File: config.mk
export PLATFORM = ihp-sg13g2
export DESIGN_NAME = sema_mem_stage
export DESIGN_NICKNAME = d
export VERILOG_FILES = /design/src/rtl/sema_mem_stage.sv
export SDC_FILE = /design/constraint.sdc
export NUM_CORES = 1
export LEC_CHECK = 0
export ABC_AREA = 1
export BUFFER_PORTS_ARGS = -buffer_cell sg13g2_buf_2
export CORE_MARGIN = 35
export CORE_UTILIZATION = 45
export DETAILED_ROUTE_END_ITERATION = 16
export HOLD_SLACK_MARGIN = 0.1
export PLACE_DENSITY = 0.88
export RECOVER_POWER = 100
export SLEW_MARGIN = 20
export SYNTH_ARGS = -nofsm -noshare
export SYNTH_HDL_FRONTEND = slang
export SYNTH_SLANG_ARGS = --single-unit
File: constraint.sdc
create_clock -name clk -period 1.44 [get_ports clk]
set_clock_uncertainty 0.15 [all_clocks]
set_input_delay 0.144 -clock clk [delete_from_list [all_inputs] [get_ports clk]]
set_output_delay 0.144 -clock clk [all_outputs]
set_load 0.01 [all_outputs]
File: src/rtl/sema_mem_stage.sv
// Memory-access pipeline stage: drives data memory, resolves branches, registers EX
// results for writeback and runs a multi-channel semaphore handshake with optional timeout.
//
// state | meaning
// IDLE  | no semaphore op in flight; a new op is accepted here
// SWAIT | waiting for the target channel (slot free / token valid)
// ACK   | one-cycle strobe to the channel; read token captured on exit
// DONE  | op finished (or aborted); held until the pipeline releases
module sema_mem_stage #(
    parameter int DATA_W  = 16,
    parameter int ADDR_W  = 8,
    parameter int RID_W   = 4,
    parameter int SEMA_CH = 4,
    parameter int SEMA_W  = 1,
    parameter int TIMEOUT = 0,
    parameter int CH_W    = (SEMA_CH > 1) ? $clog2(SEMA_CH) : 1
) (
    input  logic                      clk,
    input  logic                      rstn,
    input  logic                      suspend_cpu,
    output logic                      phase_done,
    input  logic [SEMA_CH-1:0]        sema_valid,
    input  logic [SEMA_CH-1:0]        sema_is_empty,
    input  logic [SEMA_CH*SEMA_W-1:0] sema_data_in,
    output logic [SEMA_CH-1:0]        sema_ready,
    output logic [SEMA_CH-1:0]        sema_write,
    output logic [SEMA_W-1:0]         sema_data_out,
    input  logic [DATA_W-1:0]         ex_alu_result,
    input  logic [RID_W-1:0]          ex_rd_id,
    input  logic                      ex_reg_write,
    input  logic                      ex_mem_to_reg,
    input  logic                      ex_branch_taken,
    input  logic                      ex_mem_branch,
    input  logic [ADDR_W-1:0]         ex_branch_target_address,
    input  logic                      ex_mem_read,
    input  logic                      ex_mem_write,
    input  logic [ADDR_W-1:0]         ex_mem_addr,
    input  logic [DATA_W-1:0]         ex_mem_write_data,
    input  logic                      ex_sema_read,
    input  logic                      ex_sema_write,
    input  logic [CH_W-1:0]           ex_sema_ch,
    output logic [ADDR_W-1:0]         data_memory_address,
    output logic                      data_memory_write_en,
    output logic [DATA_W-1:0]         data_memory_write_data,
    output logic                      data_memory_read_en,
    output logic                      mem_take_branch,
    output logic [ADDR_W-1:0]         mem_branch_target_address,
    output logic [DATA_W-1:0]         mem_alu_result,
    output logic [RID_W-1:0]          mem_rd_id,
    output logic                      mem_reg_write,
    output logic                      mem_mem_to_reg,
    output logic                      mem_sema_read_performed,
    output logic [SEMA_W-1:0]         mem_sema_writeback,
    output logic                      mem_sema_timeout,
    output logic                      mem_sema_error
);

    localparam logic [1:0] S_IDLE  = 2'd0;
    localparam logic [1:0] S_SWAIT = 2'd1;
    localparam logic [1:0] S_ACK   = 2'd2;
    localparam logic [1:0] S_DONE  = 2'd3;

    localparam int CNT_W = (TIMEOUT > 1) ? $clog2(TIMEOUT) : 1;
    localparam logic [CNT_W-1:0] CNT_LAST = CNT_W'((TIMEOUT > 0) ? TIMEOUT - 1 : 0);
    localparam logic [CH_W:0] CH_LIMIT = (CH_W + 1)'(SEMA_CH);

    logic [1:0]         r_state;
    logic               r_is_write;
    logic [CH_W-1:0]    r_ch;
    logic [SEMA_W-1:0]  r_token;
    logic [CNT_W-1:0]   r_cnt;

    logic               w_op;
    logic               w_ch_bad;
    logic [SEMA_CH-1:0] w_ch_onehot;
    logic               w_ready_cond;
    logic [SEMA_W-1:0]  w_sel_token;

    assign data_memory_address       = ex_mem_addr;
    assign data_memory_write_en      = ex_mem_write;
    assign data_memory_write_data    = ex_mem_write_data;
    assign data_memory_read_en       = ex_mem_read;
    assign mem_take_branch           = ex_branch_taken & ex_mem_branch;
    assign mem_branch_target_address = ex_branch_target_address;

    assign w_op     = ex_sema_read | ex_sema_write;
    assign w_ch_bad = {1'b0, ex_sema_ch} >= CH_LIMIT;

    // Decode the latched channel once; out-of-range ids never reach SWAIT.
    always_comb begin
        w_ch_onehot = '0;
        w_sel_token = '0;
        for (int k = 0; k < SEMA_CH; k++) begin
            if (r_ch == CH_W'(k)) begin
                w_ch_onehot[k] = 1'b1;
            end
            w_sel_token = w_sel_token
                        | (sema_data_in[k*SEMA_W +: SEMA_W] & {SEMA_W{w_ch_onehot[k]}});
        end
    end

    assign w_ready_cond = r_is_write ? |(sema_is_empty & w_ch_onehot)
                                     : |(sema_valid & w_ch_onehot);

    assign phase_done = ((r_state == S_IDLE) && !w_op) || (r_state == S_DONE);

    always_ff @(posedge clk) begin
        if (!rstn) begin
            r_state                 <= S_IDLE;
            r_is_write              <= 1'b0;
            r_ch                    <= '0;
            r_token                 <= '0;
            r_cnt                   <= '0;
            sema_ready              <= '0;
            sema_write              <= '0;
            sema_data_out           <= '0;
            mem_alu_result          <= '0;
            mem_rd_id               <= '0;
            mem_reg_write           <= 1'b0;
            mem_mem_to_reg          <= 1'b0;
            mem_sema_read_performed <= 1'b0;
            mem_sema_writeback      <= '0;
            mem_sema_timeout        <= 1'b0;
            mem_sema_error          <= 1'b0;
        end else begin
            if (!suspend_cpu) begin
                mem_alu_result <= ex_alu_result;
                mem_rd_id      <= ex_rd_id;
                mem_reg_write  <= ex_reg_write;
                mem_mem_to_reg <= ex_mem_to_reg;
            end

            case (r_state)
                S_IDLE: begin
                    if (w_op) begin
                        r_is_write <= ex_sema_write;
                        r_ch       <= ex_sema_ch;
                        r_token    <= ex_mem_write_data[SEMA_W-1:0];
                        r_cnt      <= '0;
                        if (w_ch_bad) begin
                            r_state        <= S_DONE;
                            mem_sema_error <= 1'b1;
                        end else begin
                            r_state <= S_SWAIT;
                        end
                    end
                end
                S_SWAIT: begin
                    // Readiness is checked before the timeout so a late ready still wins.
                    if (w_ready_cond) begin
                        r_state <= S_ACK;
                        if (r_is_write) begin
                            sema_write    <= w_ch_onehot;
                            sema_data_out <= r_token;
                        end else begin
                            sema_ready <= w_ch_onehot;
                        end
                    end else if ((TIMEOUT > 0) && (r_cnt == CNT_LAST)) begin
                        r_state          <= S_DONE;
                        mem_sema_timeout <= 1'b1;
                    end else begin
                        r_cnt <= r_cnt + CNT_W'(1);
                    end
                end
                S_ACK: begin
                    sema_ready    <= '0;
                    sema_write    <= '0;
                    sema_data_out <= '0;
                    if (!r_is_write) begin
                        mem_sema_writeback      <= w_sel_token;
                        mem_sema_read_performed <= 1'b1;
                    end
                    r_state <= S_DONE;
                end
                S_DONE: begin
                    if (!suspend_cpu) begin
                        r_state                 <= S_IDLE;
                        mem_sema_read_performed <= 1'b0;
                        mem_sema_timeout        <= 1'b0;
                        mem_sema_error          <= 1'b0;
                    end
                end
                default: r_state <= S_IDLE;
            endcase
        end
    end

endmodule

==> qor.yml, run 1 <==
run_status:
  status: "complete, no violations"
synth:
  synth_top_area_share_pct: 50.8
  netlist_instances: 270
  syn_area_um2: 3760
  synth-seq-cells: 39
  synth_top_area_cell: "dfrbpq_1"
  synthDistinctLibCells: 20
  ys_seq_area_share_pct: 50.8
  yosysMostFrequentCell: "buf_1"
  ys_warn_count: 1
  avgSynthCellArea_um2: 13.9
  synthTopCellsByArea: "dfrbpq_1 (51%), buf_1 (8.5%), nand2_1 (7.5%)"
  ys.flop_type: "dfrbpq_1"
  yosys-top-cells-count: "buf_1 (44), inv_1 (40), dfrbpq_1 (39), nand2_1 (39), a21oi_1 (29)"
critical_path:
  r2r_slack_ns: 0.11
  crit_buf_inv: 4
  crit_fanout: 8
  critPathSlowestCell: "dlygate4sd3_1"
  rr_worst_depth: 11
  arrival_ns: 1.34
  startpoint_type: "input port"
  slowest_delay_ns: 0.41
  path_class: "input port to flip-flop"
  path_cells: "dlygate4sd3_1 -> buf_2 -> buf_2 -> o21ai_1 -> dlygate4sd3_1 -> a21oi_1"
  cpLargestDelayFamily: "buffers and inverters"
  worst_setup_path_end_kind: "flip-flop"
  cp_num_cells: 6
  cp.required_ns: 1.38
routing:
  vias: 2044
  drt-total-wl_mm: 9.97
  routedWlPerCell_um: 24.1
  first_pass_iters: 4
  drt_iter0_drc: 217
  drc: 0
  ant_nets: 0
  via_per_inst: 4.94
layout:
  nets: 492
  syn_to_final_growth_pct: 40.3
  antenna_cells: 0
  finalNonFillerCells: 414
  largest_reg_flops: 16
  design_area_um2: 5280
  drive_above_1_share_pct: 17.4
  n_fill_cell: 422
  max_flop_register: "mem_alu_result"
floorplanning:
  die_x_um: 161
  start_util_pct: 47.5
  io_pins: 148
  dieArea_um2: 26100
  num_rows: 23
  die_y_um: 161
  tap_cells: 0
  fp.coreArea_um2: 7930
placed_design:
  gp_congestion: 0.512
  hpwl_mm: 7.39
  post-place-cells: 357
  postPlaceCellArea_um2: 4500
  io_buffer_count: 79
  dp_slack_ns: 0.0276
pwr:
  pwr_density_cell_nw_per_um2: 516
  leakagePower_nw: 196
  vdd_ir_drop_max_uv: 3250
  p_total_w: 0.00272
grt:
  grt_usage_pct: 4.97
  grt_max_degree: 9
  grt_pass1_wl_mm: 14.1
  grt_antenna_before_repair: 0
  grt_overflow_total: 0
  first_global_vias: 2020
timing:
  fin_ws_ns: 0.0400
  setup-violations-final: 0
  tightest_slew_ns: 0.352
  period_share_pct: 97.2
  hold_slack_ns: 0.138
  max_freq_ghz: 0.714
  drv_slew: 0
  hold_viol: 0
  min_period_ns: 1.40
  max-slew-margin-rel_pct: 86.0
  drv_fanout: 0
clock_tree:
  clockBufferDepth: 2
  tritoncts: "done"
  h-tree-depth: 3
  root_buffer: "buf_4"
  insertion_delay_ns: 0.22
  cts_buffers: 9
  path_clk_slew_ns: 0.04
  numClockSinks: 39
flow_run:
  drv_cap: 0
hold_path:
  holdPathStages: 0
  hold_class: "input port to output port"
==> power breakdown <==
part	switching, W	total [W]	internal (W)
Clock	0.000228	0.000459	0.000231
Combinational	0.000305	0.000585	0.000280
Sequential	0.0000474	0.00168	0.00163
==> worst register-to-register path, stage delays in order (launching register included) <==
cell and delay, ns:
dfrbpq_2 0.19, buf_1 0.09, nor2_2 0.10, nand2_1 0.06, nand3_1 0.06, nor2b_2 0.04, nor2_2 0.13, nand3_1 0.13
buf_2 0.10, nand2_1 0.04, nand2_1 0.05, nor2b_1 0.06
==> cell usage in the layout, fill, tap and decap left out, types with 12 or more instances in the layout <==
master         count
buf_1             54
buf_2             47
inv_1             42
tiehi             39
nand2_1           38
dlygate4sd3_1     37
dfrbpq_1          37
a21oi_1           29
o21ai_1           28
nand3_1           13
buf_4             12
==> per-stage QoR <==
stage          TNS [ns]  util (%)
5_1_grt         -0.0843      66.6
6_report              0      66.6
3_5_place_dp          0      56.7
2_1_floorplan         0         -
4_1_cts               0      66.1
3_3_place_gp          0      56.7
==> path summary, 6_finish.rpt <==
check | from | to
worst max-delay path | rstn | mem_alu_result[12]$_SDFFE_PN0N_
worst min-delay path | ex_mem_addr[2] | data_memory_address[2]
worst max register to register | r_ch[0]$_SDFFE_PN0P_ | sema_write[3]$_SDFFE_PN0P_
worst min register to register | mem_alu_result[10]$_SDFFE_PN0N_ | mem_alu_result[10]$_SDFFE_PN0N_
==> what timing repair did <==
item	CTS	global route
setup buffers	0	10
hold endpoints to repair	30	0
hold buffers	37	0
setup endpoints to repair	0	13
resized for setup	0	10
==> routing by layer <==
metal | routed length [µm] | vias up | part of all wire [%] | global-route usage [%]
Metal1 | - | 1093 | - | -
Metal2 | 5900 | 891 | 59 | 13.9
Metal3 | 3700 | 60 | 37 | 6.72
Metal4 | 365 | 0 | 3.7 | 0.0844
Metal5 | 0 | - | 0 | 0
==> cell type report <==
type                            count  area, µm²  share of cell area [%]
Multi-Input combinational cell    141       1230                    23.4
Clock inverter                      1       5.44                   0.103
Sequential cell                    39       1910                    36.3
Tie cell                           41        298                    5.64
Inverter                           42        230                    4.37
Timing Repair Buffer              141       1470                    27.8
Clock buffer                        9        131                    2.48
==> cells by family (layout without fill, tap and decap cells) <==
kind of cell           count (synthesis)  in the layout  synth area share (%)
buffers and inverters                 88            193                  16.2
flip-flops                            39             39                  50.8
other                                  2             41                 0.386
AO/OA/AOI/OAI                         58             58                  14.1
AND/OR/NAND/NOR                       83             83                  18.5
No activity file was read; power rests on OpenSTA's default activity.
==> inputs of run 2 (changes only) <==
==> constraint.sdc (replaced) <==
create_clock -name clk -period 1.3 [get_ports clk]
set_clock_uncertainty 0.15 [all_clocks]
set_input_delay 0.13 -clock clk [delete_from_list [all_inputs] [get_ports clk]]
set_output_delay 0.13 -clock clk [all_outputs]
set_load 0.01 [all_outputs]
==> run 2 against run 1 <==
Cell count decreased by 0.48%. Design area shrank 0.31%. Die area unchanged. Routed wire length grew 0.54%. Combinational power increased by 12%. Via count is 1.5% higher. Worst setup slack got worse by 0.037 ns. First-iteration DRC count fell by 35%. Sequential cell count unchanged. Critical path depth is 2 higher. Sequential share of layout area increased by 0.15 points. Critical path type is now flip-flop to flip-flop.
==> qor.yml, run 2 (same netlist as run 1, synthesis figures left out) <==
routing:
  first_pass_iters: 4  # unchanged
  via_per_inst: 5.04  # +2.0%
  drc: 0  # unchanged
  drt_iter0_drc: 140  # -35%
  drt-total-wl_mm: 10.0  # +0.54%
  routedWlPerCell_um: 24.3  # +1.0%
  vias: 2075  # +1.5%
  ant_nets: 0  # unchanged
hold_path:
  hold_class: "input port to output port"
clock_tree:
  cts_buffers: 9  # unchanged
  numClockSinks: 39  # unchanged
  clockBufferDepth: 2  # unchanged
  root_buffer: "buf_4"
  insertion_delay_ns: 0.22  # about the same
  path_clk_slew_ns: 0.04  # about the same
  h-tree-depth: 3  # unchanged
  tritoncts: "done"
grt:
  grt_pass1_wl_mm: 14.5  # +2.5%
  grt_max_degree: 9  # unchanged
  grt_usage_pct: 5.13  # +0.16 points
  grt_overflow_total: 0  # unchanged
  grt_antenna_before_repair: 0  # unchanged
  first_global_vias: 2025  # +0.25%
layout:
  design_area_um2: 5260  # -0.31%
  antenna_cells: 0  # unchanged
  layout_commonest_cell: "buf_1"
  nets: 490  # -0.41%
  syn_to_final_growth_pct: 39.8
  drive_above_1_share_pct: 19.9  # +2.5 points
  largest_reg_flops: 16  # unchanged
  final_cell_mix: "buf_1 (58), buf_2 (47), inv_1 (40)"
  finalNonFillerCells: 412  # -0.48%
  max_flop_register: "mem_alu_result"
critical_path:
  slowest_delay_ns: 0.23  # -0.18 ns
  arrival_ns: 1.25  # -0.09 ns
  cp.required_ns: 1.25  # -0.13 ns
  worst_setup_path_end_kind: "flip-flop"
  path_class: "flip-flop to flip-flop"
  critPathSlowestCell: "dfrbpq_2"
  path_cells: "buf_2 -> nand3_1 -> nand3_1 -> nor2_2 -> nor2_2 -> nand3_1 -> nor2b_2 -> nor2_2"
  startpoint_type: "flip-flop"
  crit_fanout: 7  # -1
  cpLargestDelayFamily: "simple AND/OR/NAND/NOR gates"
  crit_buf_inv: 1  # -3
pwr:
  pwr_density_cell_nw_per_um2: 577  # +12%
  leakagePower_nw: 197  # +0.73%
  p_total_w: 0.00304  # +12%
  vdd_ir_drop_max_uv: 4630  # +42%
timing:
  tightest_slew_ns: 0.320  # -0.0314 ns
  drv_slew: 0  # unchanged
  hold_slack_ns: 0.110  # -0.0280 ns
  max_freq_ghz: 0.771
  min_period_ns: 1.30
  hold_viol: 0  # unchanged
  rsz0062_at_grt: "yes"
  setup-violations-final: 0  # unchanged
  max-slew-margin-rel_pct: 87.2  # +1.3 points
  drv_fanout: 0  # unchanged
  period_share_pct: 99.8
floorplanning:
  io_pins: 148  # unchanged
  num_rows: 23  # unchanged
  die_y_um: 161  # unchanged
  tap_cells: 0  # unchanged
  start_util_pct: 47.5  # unchanged
  die_x_um: 161  # unchanged
  fp.coreArea_um2: 7930  # unchanged
  dieArea_um2: 26100  # unchanged
placed_design:
  io_buffer_count: 79  # unchanged
  hpwl_mm: 7.60  # +2.8%
  gp_congestion: 0.510  # -0.41%
  post-place-cells: 363  # +1.7%
  postPlaceCellArea_um2: 4540  # +0.93%
run_status:
  status: "complete, no violations"
flow_run:
  drv_cap: 0  # unchanged
run 2: cell count changes in the layout (fill, tap and decap cells not counted), moves of 2 or more:
cell	delta
buf_4	-2
nand2_1	-3
buf_1	+4
nand2_2	+3
nor2_2	+3
inv_1	-2
nor2_1	-3
dlygate4sd3_1	-5
run 2: worst paths after layout:
check	from	endpoint	slack, ns	cells past startpoint
hold / removal	ex_mem_addr[2]	data_memory_address[2]	0.11	0
setup / recovery	r_ch[0]$_SDFFE_PN0P_	sema_ready[1]$_SDFFE_PN0P_	0.003	8
setup reg to reg	r_ch[0]$_SDFFE_PN0P_	sema_ready[1]$_SDFFE_PN0P_	0.003	8
hold reg to reg	mem_mem_to_reg$_SDFFE_PN0N_	mem_mem_to_reg$_SDFFE_PN0N_	0.14	2
run 2: per-stage QoR:
step	setup TNS (ns)	utilization (%)	worst slack [ns]
after floorplan	0	-	0.114
after global placement	0	57.3	0.0491
after detailed placement	-0.194	57.3	-0.0566
after CTS	0	65.8	0.00393
after global routing	-0.311	66.4	-0.0553
final	0	66.4	0.00274
run 2: worst reg2reg max path: stages (launching register included):
cell	delay, ns
dfrbpq_2	0.23
buf_2	0.11
nand3_1	0.08
nand3_1	0.08
nor2_2	0.04
nor2_2	0.10
nand3_1	0.19
nor2b_2	0.14
nor2_2	0.06
run 2: what timing repair did:
item | CTS | global route
resized for setup | 2 | 18
hold endpoints to repair | 32 | 0
setup endpoints to repair | 9 | 10
pin swaps | 1 | 8
hold buffers | 32 | 0
setup buffers | 1 | 6
run 2: where the power goes:
part | internal (W) | switching (W)
clock | 0.000256 | 0.000258
combinational | 0.000308 | 0.000346
sequential | 0.00181 | 0.0000608
total | 0.00237 | 0.000665
run 2: per-layer routing:
metal	GRT usage, %	up-vias	wire [µm]
Metal5	0	-	0
Metal4	0.270	0	393
Metal3	6.90	82	3840
Metal2	14.2	903	5790
Metal1	-	1090	-
run 2: layout make-up:
cell class | count | area [µm²]
fillers | 429 | 2670
inverters | 42 | 238
clock buffers | 9 | 131
repair buffers | 139 | 1410
clock inverters | 1 | 5.44
multi-input cells | 141 | 1270
tie cells | 41 | 298
flip-flops and latches | 39 | 1920
